## config.mk

```make
export PLATFORM = ihp-sg13g2
export DESIGN_NAME = encrypt_seq
export DESIGN_NICKNAME = d
export VERILOG_FILES = /design/src/rtl/encrypt_seq_pkg.sv /design/src/rtl/encrypt_seq_point_unit.sv /design/src/rtl/encrypt_seq.sv
export SDC_FILE = /design/constraint.sdc
export NUM_CORES = 2
export LEC_CHECK = 0
export BUFFER_PORTS_ARGS = -buffer_cell sg13g2_buf_1
export CAP_MARGIN = 20
export CORE_MARGIN = 20
export CORE_UTILIZATION = 30
export DETAILED_ROUTE_END_ITERATION = 12
export GPL_ROUTABILITY_DRIVEN = 0
export SLEW_MARGIN = 20
export SYNTH_ARGS = -nofsm -noshare
export SYNTH_HDL_FRONTEND = slang
export SYNTH_HIERARCHICAL = 1
export SYNTH_SLANG_ARGS = --single-unit
export TNS_END_PERCENT = 1
```

## constraint.sdc

```tcl
create_clock -name clk -period 31.1 [get_ports clk]
set_input_delay 6.22 -clock clk [delete_from_list [all_inputs] [get_ports clk]]
set_output_delay 6.22 -clock clk [all_outputs]
set_load 0.01 [all_outputs]
```

## src/rtl/encrypt_seq_pkg.sv

```systemverilog
// Shared curve constants, point/state types and mod-P field helpers for the ElGamal EC encryptor.
// Test curve y^2 = x^3 + 2x + 2 mod 17, generator G = (5,1) of order 19.
package encrypt_seq_pkg;

  localparam int                   DATAWIDTH = 8;
  localparam logic [DATAWIDTH-1:0] P         = 8'd17;
  localparam logic [DATAWIDTH-1:0] CURVE_A   = 8'd2;
  localparam logic [DATAWIDTH-1:0] GX        = 8'd5;
  localparam logic [DATAWIDTH-1:0] GY        = 8'd1;
  localparam logic [DATAWIDTH-1:0] INV_EXP   = P - 8'd2;

  typedef enum logic [2:0] {
    IDLE  = 3'd0,
    DBL_G = 3'd1,
    DBL_Q = 3'd2,
    ADD_G = 3'd3,
    ADD_Q = 3'd4,
    ADD_M = 3'd5,
    DONE  = 3'd6
  } state_t;

  typedef enum logic {
    OP_ADD = 1'b0,
    OP_DBL = 1'b1
  } pu_op_t;

  // Infinity travels as its own flag; coordinates of an infinite point are kept at zero.
  typedef struct packed {
    logic                 inf;
    logic [DATAWIDTH-1:0] x;
    logic [DATAWIDTH-1:0] y;
  } point_t;

  localparam point_t INF_PT = '{inf: 1'b1, x: '0, y: '0};
  localparam point_t G_PT   = '{inf: 1'b0, x: GX, y: GY};

  function automatic logic [DATAWIDTH-1:0] mod_add(input logic [DATAWIDTH-1:0] a,
                                                   input logic [DATAWIDTH-1:0] b);
    logic [DATAWIDTH:0] s;
    s = {1'b0, a} + {1'b0, b};
    if (s >= {1'b0, P}) s = s - {1'b0, P};
    return s[DATAWIDTH-1:0];
  endfunction

  function automatic logic [DATAWIDTH-1:0] mod_sub(input logic [DATAWIDTH-1:0] a,
                                                   input logic [DATAWIDTH-1:0] b);
    if (a >= b) return a - b;
    return a + (P - b);
  endfunction

  function automatic logic [DATAWIDTH-1:0] mod_mul(input logic [DATAWIDTH-1:0] a,
                                                   input logic [DATAWIDTH-1:0] b);
    logic [2*DATAWIDTH-1:0] pr;
    pr = {{DATAWIDTH{1'b0}}, a} * {{DATAWIDTH{1'b0}}, b};
    pr = pr % {{DATAWIDTH{1'b0}}, P};
    return pr[DATAWIDTH-1:0];
  endfunction

  // Fermat inverse a^(P-2); the exponent is constant so this unrolls into a fixed multiplier chain.
  function automatic logic [DATAWIDTH-1:0] mod_inv(input logic [DATAWIDTH-1:0] a);
    logic [DATAWIDTH-1:0] r;
    r = DATAWIDTH'(1);
    for (int i = DATAWIDTH - 1; i >= 0; i--) begin
      r = mod_mul(r, r);
      if (INV_EXP[i]) r = mod_mul(r, a);
    end
    return r;
  endfunction

endpackage

```

## src/rtl/encrypt_seq_point_unit.sv

```systemverilog
// Combinational EC point add/double mod P with infinity flags; zero latency, no flow control.
// One instance is time-shared by every state of the scalar-multiply sequencer.
module ec_point_unit
  import encrypt_seq_pkg::*;
(
  input  pu_op_t op,
  input  point_t pa,
  input  point_t pb,
  output point_t res
);

  function automatic point_t pt_dbl(input point_t p);
    point_t               r;
    logic [DATAWIDTH-1:0] x2, num, lam, x3;
    r = INF_PT;
    if (!p.inf && (p.y != '0)) begin
      x2    = mod_mul(p.x, p.x);
      num   = mod_add(mod_add(x2, x2), mod_add(x2, CURVE_A));
      lam   = mod_mul(num, mod_inv(mod_add(p.y, p.y)));
      x3    = mod_sub(mod_mul(lam, lam), mod_add(p.x, p.x));
      r.inf = 1'b0;
      r.x   = x3;
      r.y   = mod_sub(mod_mul(lam, mod_sub(p.x, x3)), p.y);
    end
    return r;
  endfunction

  function automatic point_t pt_add(input point_t a, input point_t b);
    point_t               r;
    logic [DATAWIDTH-1:0] lam, x3;
    r = INF_PT;
    if (a.inf) begin
      r = b;
    end else if (b.inf) begin
      r = a;
    end else if (a.x == b.x) begin
      // Same x: either b = -a (sum is infinity) or b = a (tangent case).
      if (mod_add(a.y, b.y) != '0) r = pt_dbl(a);
    end else begin
      lam   = mod_mul(mod_sub(b.y, a.y), mod_inv(mod_sub(b.x, a.x)));
      x3    = mod_sub(mod_sub(mod_mul(lam, lam), a.x), b.x);
      r.inf = 1'b0;
      r.x   = x3;
      r.y   = mod_sub(mod_mul(lam, mod_sub(a.x, x3)), a.y);
    end
    return r;
  endfunction

  always_comb begin
    res = INF_PT;
    if (op == OP_DBL) res = pt_dbl(pa);
    else              res = pt_add(pa, pb);
  end

endmodule

```

## src/rtl/encrypt_seq.sv

```systemverilog
// EC-ElGamal encryptor: C1 = k*G, C2 = M + k*Q; done pulses 2*W + 2*popcount(k) + 2 cycles after accept.
// start is only sampled in IDLE (ignored while busy); ECEG_KEYCHECK_EN adds an err output for degenerate keys.
module encrypt_seq
  import encrypt_seq_pkg::*;
(
  input  logic                 clk,
  input  logic                 rst_n,
  input  logic                 start,
  input  logic [DATAWIDTH-1:0] ephemeralKey,
  input  logic [DATAWIDTH-1:0] publicKeyX_in,
  input  logic [DATAWIDTH-1:0] publicKeyY_in,
  input  logic [DATAWIDTH-1:0] Mx_in,
  input  logic [DATAWIDTH-1:0] My_in,
  output logic                 busy,
  output logic                 done,
  output logic [DATAWIDTH-1:0] C1x_out,
  output logic [DATAWIDTH-1:0] C1y_out,
  output logic [DATAWIDTH-1:0] C2x_out,
  output logic [DATAWIDTH-1:0] C2y_out
`ifdef ECEG_KEYCHECK_EN
  ,
  output logic                 err
`endif
);

  localparam int BW = $clog2(DATAWIDTH);

  state_t               state_q, state_d;
  logic [DATAWIDTH-1:0] k_q, k_d;
  point_t               q_q, q_d, m_q, m_d, rg_q, rg_d, rq_q, rq_d;
  logic [BW-1:0]        bit_q, bit_d;
  logic                 busy_q, busy_d, done_q, done_d;
  logic [DATAWIDTH-1:0] c1x_q, c1x_d, c1y_q, c1y_d, c2x_q, c2x_d, c2y_q, c2y_d;
`ifdef ECEG_KEYCHECK_EN
  logic                 err_q, err_d, chk_q, chk_d;
`endif

  pu_op_t pu_op;
  point_t pu_a, pu_b, pu_res;
  logic   last_bit;

  ec_point_unit u_pu (
    .op (pu_op),
    .pa (pu_a),
    .pb (pu_b),
    .res(pu_res)
  );

  assign last_bit = (bit_q == '0);

  always_comb begin
    state_d = state_q;
    k_d     = k_q;
    q_d     = q_q;
    m_d     = m_q;
    rg_d    = rg_q;
    rq_d    = rq_q;
    bit_d   = bit_q;
    busy_d  = busy_q;
    done_d  = 1'b0;
    c1x_d   = c1x_q;
    c1y_d   = c1y_q;
    c2x_d   = c2x_q;
    c2y_d   = c2y_q;
`ifdef ECEG_KEYCHECK_EN
    err_d   = err_q;
    chk_d   = chk_q;
`endif
    pu_op   = OP_ADD;
    pu_a    = rg_q;
    pu_b    = G_PT;

    case (state_q)
      IDLE: begin
        if (start) begin
          k_d    = ephemeralKey;
          q_d    = '{inf: 1'b0, x: publicKeyX_in, y: publicKeyY_in};
          m_d    = '{inf: 1'b0, x: Mx_in, y: My_in};
          rg_d   = INF_PT;
          rq_d   = INF_PT;
          bit_d  = BW'(DATAWIDTH - 1);
          busy_d = 1'b1;
`ifdef ECEG_KEYCHECK_EN
          err_d   = 1'b0;
          state_d = (ephemeralKey == '0) ? ADD_M : DBL_G;
`else
          state_d = DBL_G;
`endif
        end
      end
      DBL_G: begin
        pu_op   = OP_DBL;
        pu_a    = rg_q;
        rg_d    = pu_res;
        state_d = DBL_Q;
      end
      DBL_Q: begin
        pu_op = OP_DBL;
        pu_a  = rq_q;
        rq_d  = pu_res;
        if (k_q[bit_q]) begin
          state_d = ADD_G;
        end else if (last_bit) begin
          state_d = ADD_M;
        end else begin
          bit_d   = bit_q - BW'(1);
          state_d = DBL_G;
        end
      end
      ADD_G: begin
        pu_a    = rg_q;
        pu_b    = G_PT;
        rg_d    = pu_res;
        state_d = ADD_Q;
      end
      ADD_Q: begin
        pu_a = rq_q;
        pu_b = q_q;
        rq_d = pu_res;
        if (last_bit) begin
          state_d = ADD_M;
        end else begin
          bit_d   = bit_q - BW'(1);
          state_d = DBL_G;
        end
      end
      ADD_M: begin
        // RQ is reused to carry C2 into DONE; degeneracy is judged on the pre-add accumulators.
        pu_a    = m_q;
        pu_b    = rq_q;
        rq_d    = pu_res;
`ifdef ECEG_KEYCHECK_EN
        chk_d   = rg_q.inf | rq_q.inf;
`endif
        state_d = DONE;
      end
      DONE: begin
        done_d  = 1'b1;
        busy_d  = 1'b0;
        c1x_d   = rg_q.inf ? '0 : rg_q.x;
        c1y_d   = rg_q.inf ? '0 : rg_q.y;
        c2x_d   = rq_q.inf ? '0 : rq_q.x;
        c2y_d   = rq_q.inf ? '0 : rq_q.y;
`ifdef ECEG_KEYCHECK_EN
        if (chk_q) begin
          err_d = 1'b1;
          c1x_d = '0;
          c1y_d = '0;
          c2x_d = '0;
          c2y_d = '0;
        end
`endif
        state_d = IDLE;
      end
      default: state_d = IDLE;
    endcase
  end

  always_ff @(posedge clk or negedge rst_n) begin
    if (!rst_n) begin
      state_q <= IDLE;
      k_q     <= '0;
      q_q     <= '0;
      m_q     <= '0;
      rg_q    <= INF_PT;
      rq_q    <= INF_PT;
      bit_q   <= '0;
      busy_q  <= 1'b0;
      done_q  <= 1'b0;
      c1x_q   <= '0;
      c1y_q   <= '0;
      c2x_q   <= '0;
      c2y_q   <= '0;
`ifdef ECEG_KEYCHECK_EN
      err_q   <= 1'b0;
      chk_q   <= 1'b0;
`endif
    end else begin
      state_q <= state_d;
      k_q     <= k_d;
      q_q     <= q_d;
      m_q     <= m_d;
      rg_q    <= rg_d;
      rq_q    <= rq_d;
      bit_q   <= bit_d;
      busy_q  <= busy_d;
      done_q  <= done_d;
      c1x_q   <= c1x_d;
      c1y_q   <= c1y_d;
      c2x_q   <= c2x_d;
      c2y_q   <= c2y_d;
`ifdef ECEG_KEYCHECK_EN
      err_q   <= err_d;
      chk_q   <= chk_d;
`endif
    end
  end

  assign busy    = busy_q;
  assign done    = done_q;
  assign C1x_out = c1x_q;
  assign C1y_out = c1y_q;
  assign C2x_out = c2x_q;
  assign C2y_out = c2y_q;
`ifdef ECEG_KEYCHECK_EN
  assign err     = err_q;
`endif

endmodule
```

==> metrics.txt <==
synthesis warning total=4; CTS Hold Bufs=0; worst hold path endpoint=C1y_out[7]; CTS max path bufs=3; Initial DRC Count=5376; Die X=664 µm; sequential fraction of the synthesis area=4.79%; max-fanout violation count=1; hold path start=C1y_out[7]; row cnt=164; initial core utilization=30.2%; Final Cell Area=122000 µm²; Post-Synthesis Mean Instance Area=11.4 µm²; RSZ-0062 raised after global routing=true; Die H=664 µm; reg2reg end=rg_q[6]; Fin. Hold Viols=0; Final Skew=10.5 ps; drt drc=0; Max Cap Violations=0; TritonCTS Sinks=114; GR Overflow Total=0; clock slew seen by the registers of the worst setup and hold paths=20 ps; top post-synthesis cells by area=buf_8 (8.8%), buf_4 (8.2%), o21ai_1 (7.9%), nand2_1 (6.7%), a21oi_1 (6.4%); Cell Area, Synth=117000 µm²; largest net degree at the start of global routing=17; WS Path Type=flop to flop; Max Clk Rate=29.6 MHz; reg2reg start=state_q[2]; worst hold path class=flop to flop; top-area cell type share of the netlist area=8.80%; total number of vias=77000; worst skew pair latency=290 ps; proportion of layout cells with a drive suffix above 1=10.1%; area leader, netlist=buf_8; hpwl dp=230000 µm; die area=440000 µm²; placed cell areas=115000 µm²; DRT Pass-1 Iters=5; setup TNS=-41020 ps; Arr. time, crit path=33880 ps; setup violators final=16; Synth Register Bits=114; CP peak stage delay=270 ps; Crit path top cell by count=buf_1; failing checks=fanout limit, setup timing; tap cells=0; gate count of the mapped netlist=10200; Worst Setup Slack, final=-2640 ps; Startpoint Class=flop; average wire per standard cell=22.8 µm; top_reg_cell synth=dfrbpq_1; post-route ant nets=0; port buffer count=76; slew margin rel.=61.3%; routed vias/inst=6.31; CTS tree=done; min cycle time layout=33740 ps; antenna cell count=0; CP Capture Type=flop; outcome=finished with violations; initial antenna violation count=0; hold depth=2; multi-input logic area=83000 µm²; Worst-Margin Slew=970 ps; NumNets Final=12200; Final Slew Violations=0; Area Growth Syn to Fin=4.32%; overall global routing resource usage=7.67%; Core ar.=386000 µm²; first-pass GRT wire length=437000 µm; # H-tree levels=5; # fillers=26900; flop-to-flop setup slack=-2640 ps; wirelength, routed=278000 µm; CP required=31250 ps; Num CTS Buffers=49; register area=5590 µm²; Root Buffer=buf_16; syn_nets=10200; number of distinct library cells after synthesis=50; slowest cell on the critical path=a221oi_1; vias in the first global route=71400; R2R depth=284; num ports=77; worst-path maximum fanout=8; final worst path period share=108%
[layer usage]
layer / track usage, % / wire (µm) / up-vias
Metal1: - / - / 38700
Metal2: 19.2 / 139000 / 34900
Metal3: 11.8 / 117000 / 3435
Metal4: 0.370 / 22300 / 38
Metal5: 0.0372 / 595 / -
[metrics by stage]
stage	util (%)	hold slack, ps	std cells	setup slack [ps]
floorplan	-	283	10200	-2020
global placement	29.8	270	11700	-1850
detailed placement	29.8	274	11700	-2380
CTS	31.1	279	12100	-1270
global route	31.5	291	12200	-5250
finish	31.5	279	12200	-2640
[logic make-up (layout without fill, tap and decap cells)]
kind of cell / count (synthesis) / after routing / share of synthesized area [%]
xor+xnor: 614 / 614 / 7.64
simple gates: 4320 / 4320 / 33.3
mux: 234 / 234 / 3.68
buf+inv: 2045 / 4059 / 24.6
flops: 114 / 114 / 4.79
compound gates: 2877 / 2877 / 26.0
[worst max-delay path, delay by kind of cell, from the launching register on]
kind	cells	cell delay [ps]
compound gates	96	12470
mux	7	1200
simple gates	69	7440
flops	1	190
xor+xnor	20	2910
buf+inv	92	9370
[cell usage after synthesis (73+ instances only)]
library cell,n
a21o_1,364
a21oi_1,818
a21oi_2,111
a221oi_1,321
a22oi_1,222
and2_1,302
and3_1,107
buf_1,244
buf_2,288
buf_4,661
buf_8,435
dfrbpq_1,114
inv_1,295
mux2_1,217
nand2_1,1082
nand2_2,73
nand2b_1,188
nand3_1,443
nand3b_1,85
nand4_1,120
nor2_1,835
nor2b_1,116
nor3_1,311
nor4_1,100
o21ai_1,1017
or2_1,154
or3_1,88
xnor2_1,452
xor2_1,162
[placed cells by master (no fill, tap or decap), drive strengths merged]
cell type / netlist / final
nor3: 357 / 357
nand2: 1155 / 1155
and4: 48 / 48
dfrbpq: 114 / 114
nor2b: 126 / 126
nor4: 126 / 126
and2: 317 / 317
inv: 367 / 381
buf: 1677 / 3678
nand3b: 85 / 85
a21o: 388 / 388
a21oi: 929 / 929
or4: 29 / 29
mux4: 1 / 1
or2: 173 / 173
a22oi: 222 / 222
nand3: 443 / 443
xor2: 162 / 162
mux2: 233 / 233
nor2: 907 / 907
nand2b: 197 / 197
xnor2: 452 / 452
or3: 100 / 100
o21ai: 1017 / 1017
and3: 137 / 137
nand4: 120 / 120
a221oi: 321 / 321
[flip-flops by register name, indices dropped and copies added (netlist names)]
register and count:
C1x_out 8, C1y_out 8, C2x_out 8, C2y_out 8, bit_q 3, busy 1, done 1, k_q 8
m_q 16, q_q 16, rg_q 17, rq_q 17, state_q 3
[area by class of cell]
class / count / share of cell area (%)
Sequential cell: 114 / 4.59
Clock inverter: 14 / 0.0626
Clock buffer: 49 / 1.83
Inverter: 367 / 1.87
Timing Repair Buffer: 3629 / 23.4
Multi-Input combinational cell: 8045 / 68.2
[worst max-delay path by stage]
stage               start       to  slack, ps  cells after the start
2_1_floorplan  state_q[2]  rg_q[2]      -2020                    315
6_report       state_q[2]  rg_q[6]      -2640                    284
3_3_place_gp   state_q[2]  rg_q[2]      -1850                    254
3_5_place_dp   state_q[1]  rg_q[1]      -2380                    256
4_1_cts        state_q[1]  rg_q[6]      -1270                    263
5_1_grt        state_q[2]  rg_q[6]      -5250                    269
[repair_timing]
action	CTS	global route
pin swaps	342	303
resized for setup	147	106
setup buffers	301	157
cloned	0	0
endpoints found under the setup margin	16	16
Power is not shown: default switching activity piles up to over one toggle a cycle in this logic, so the estimate is an artifact.
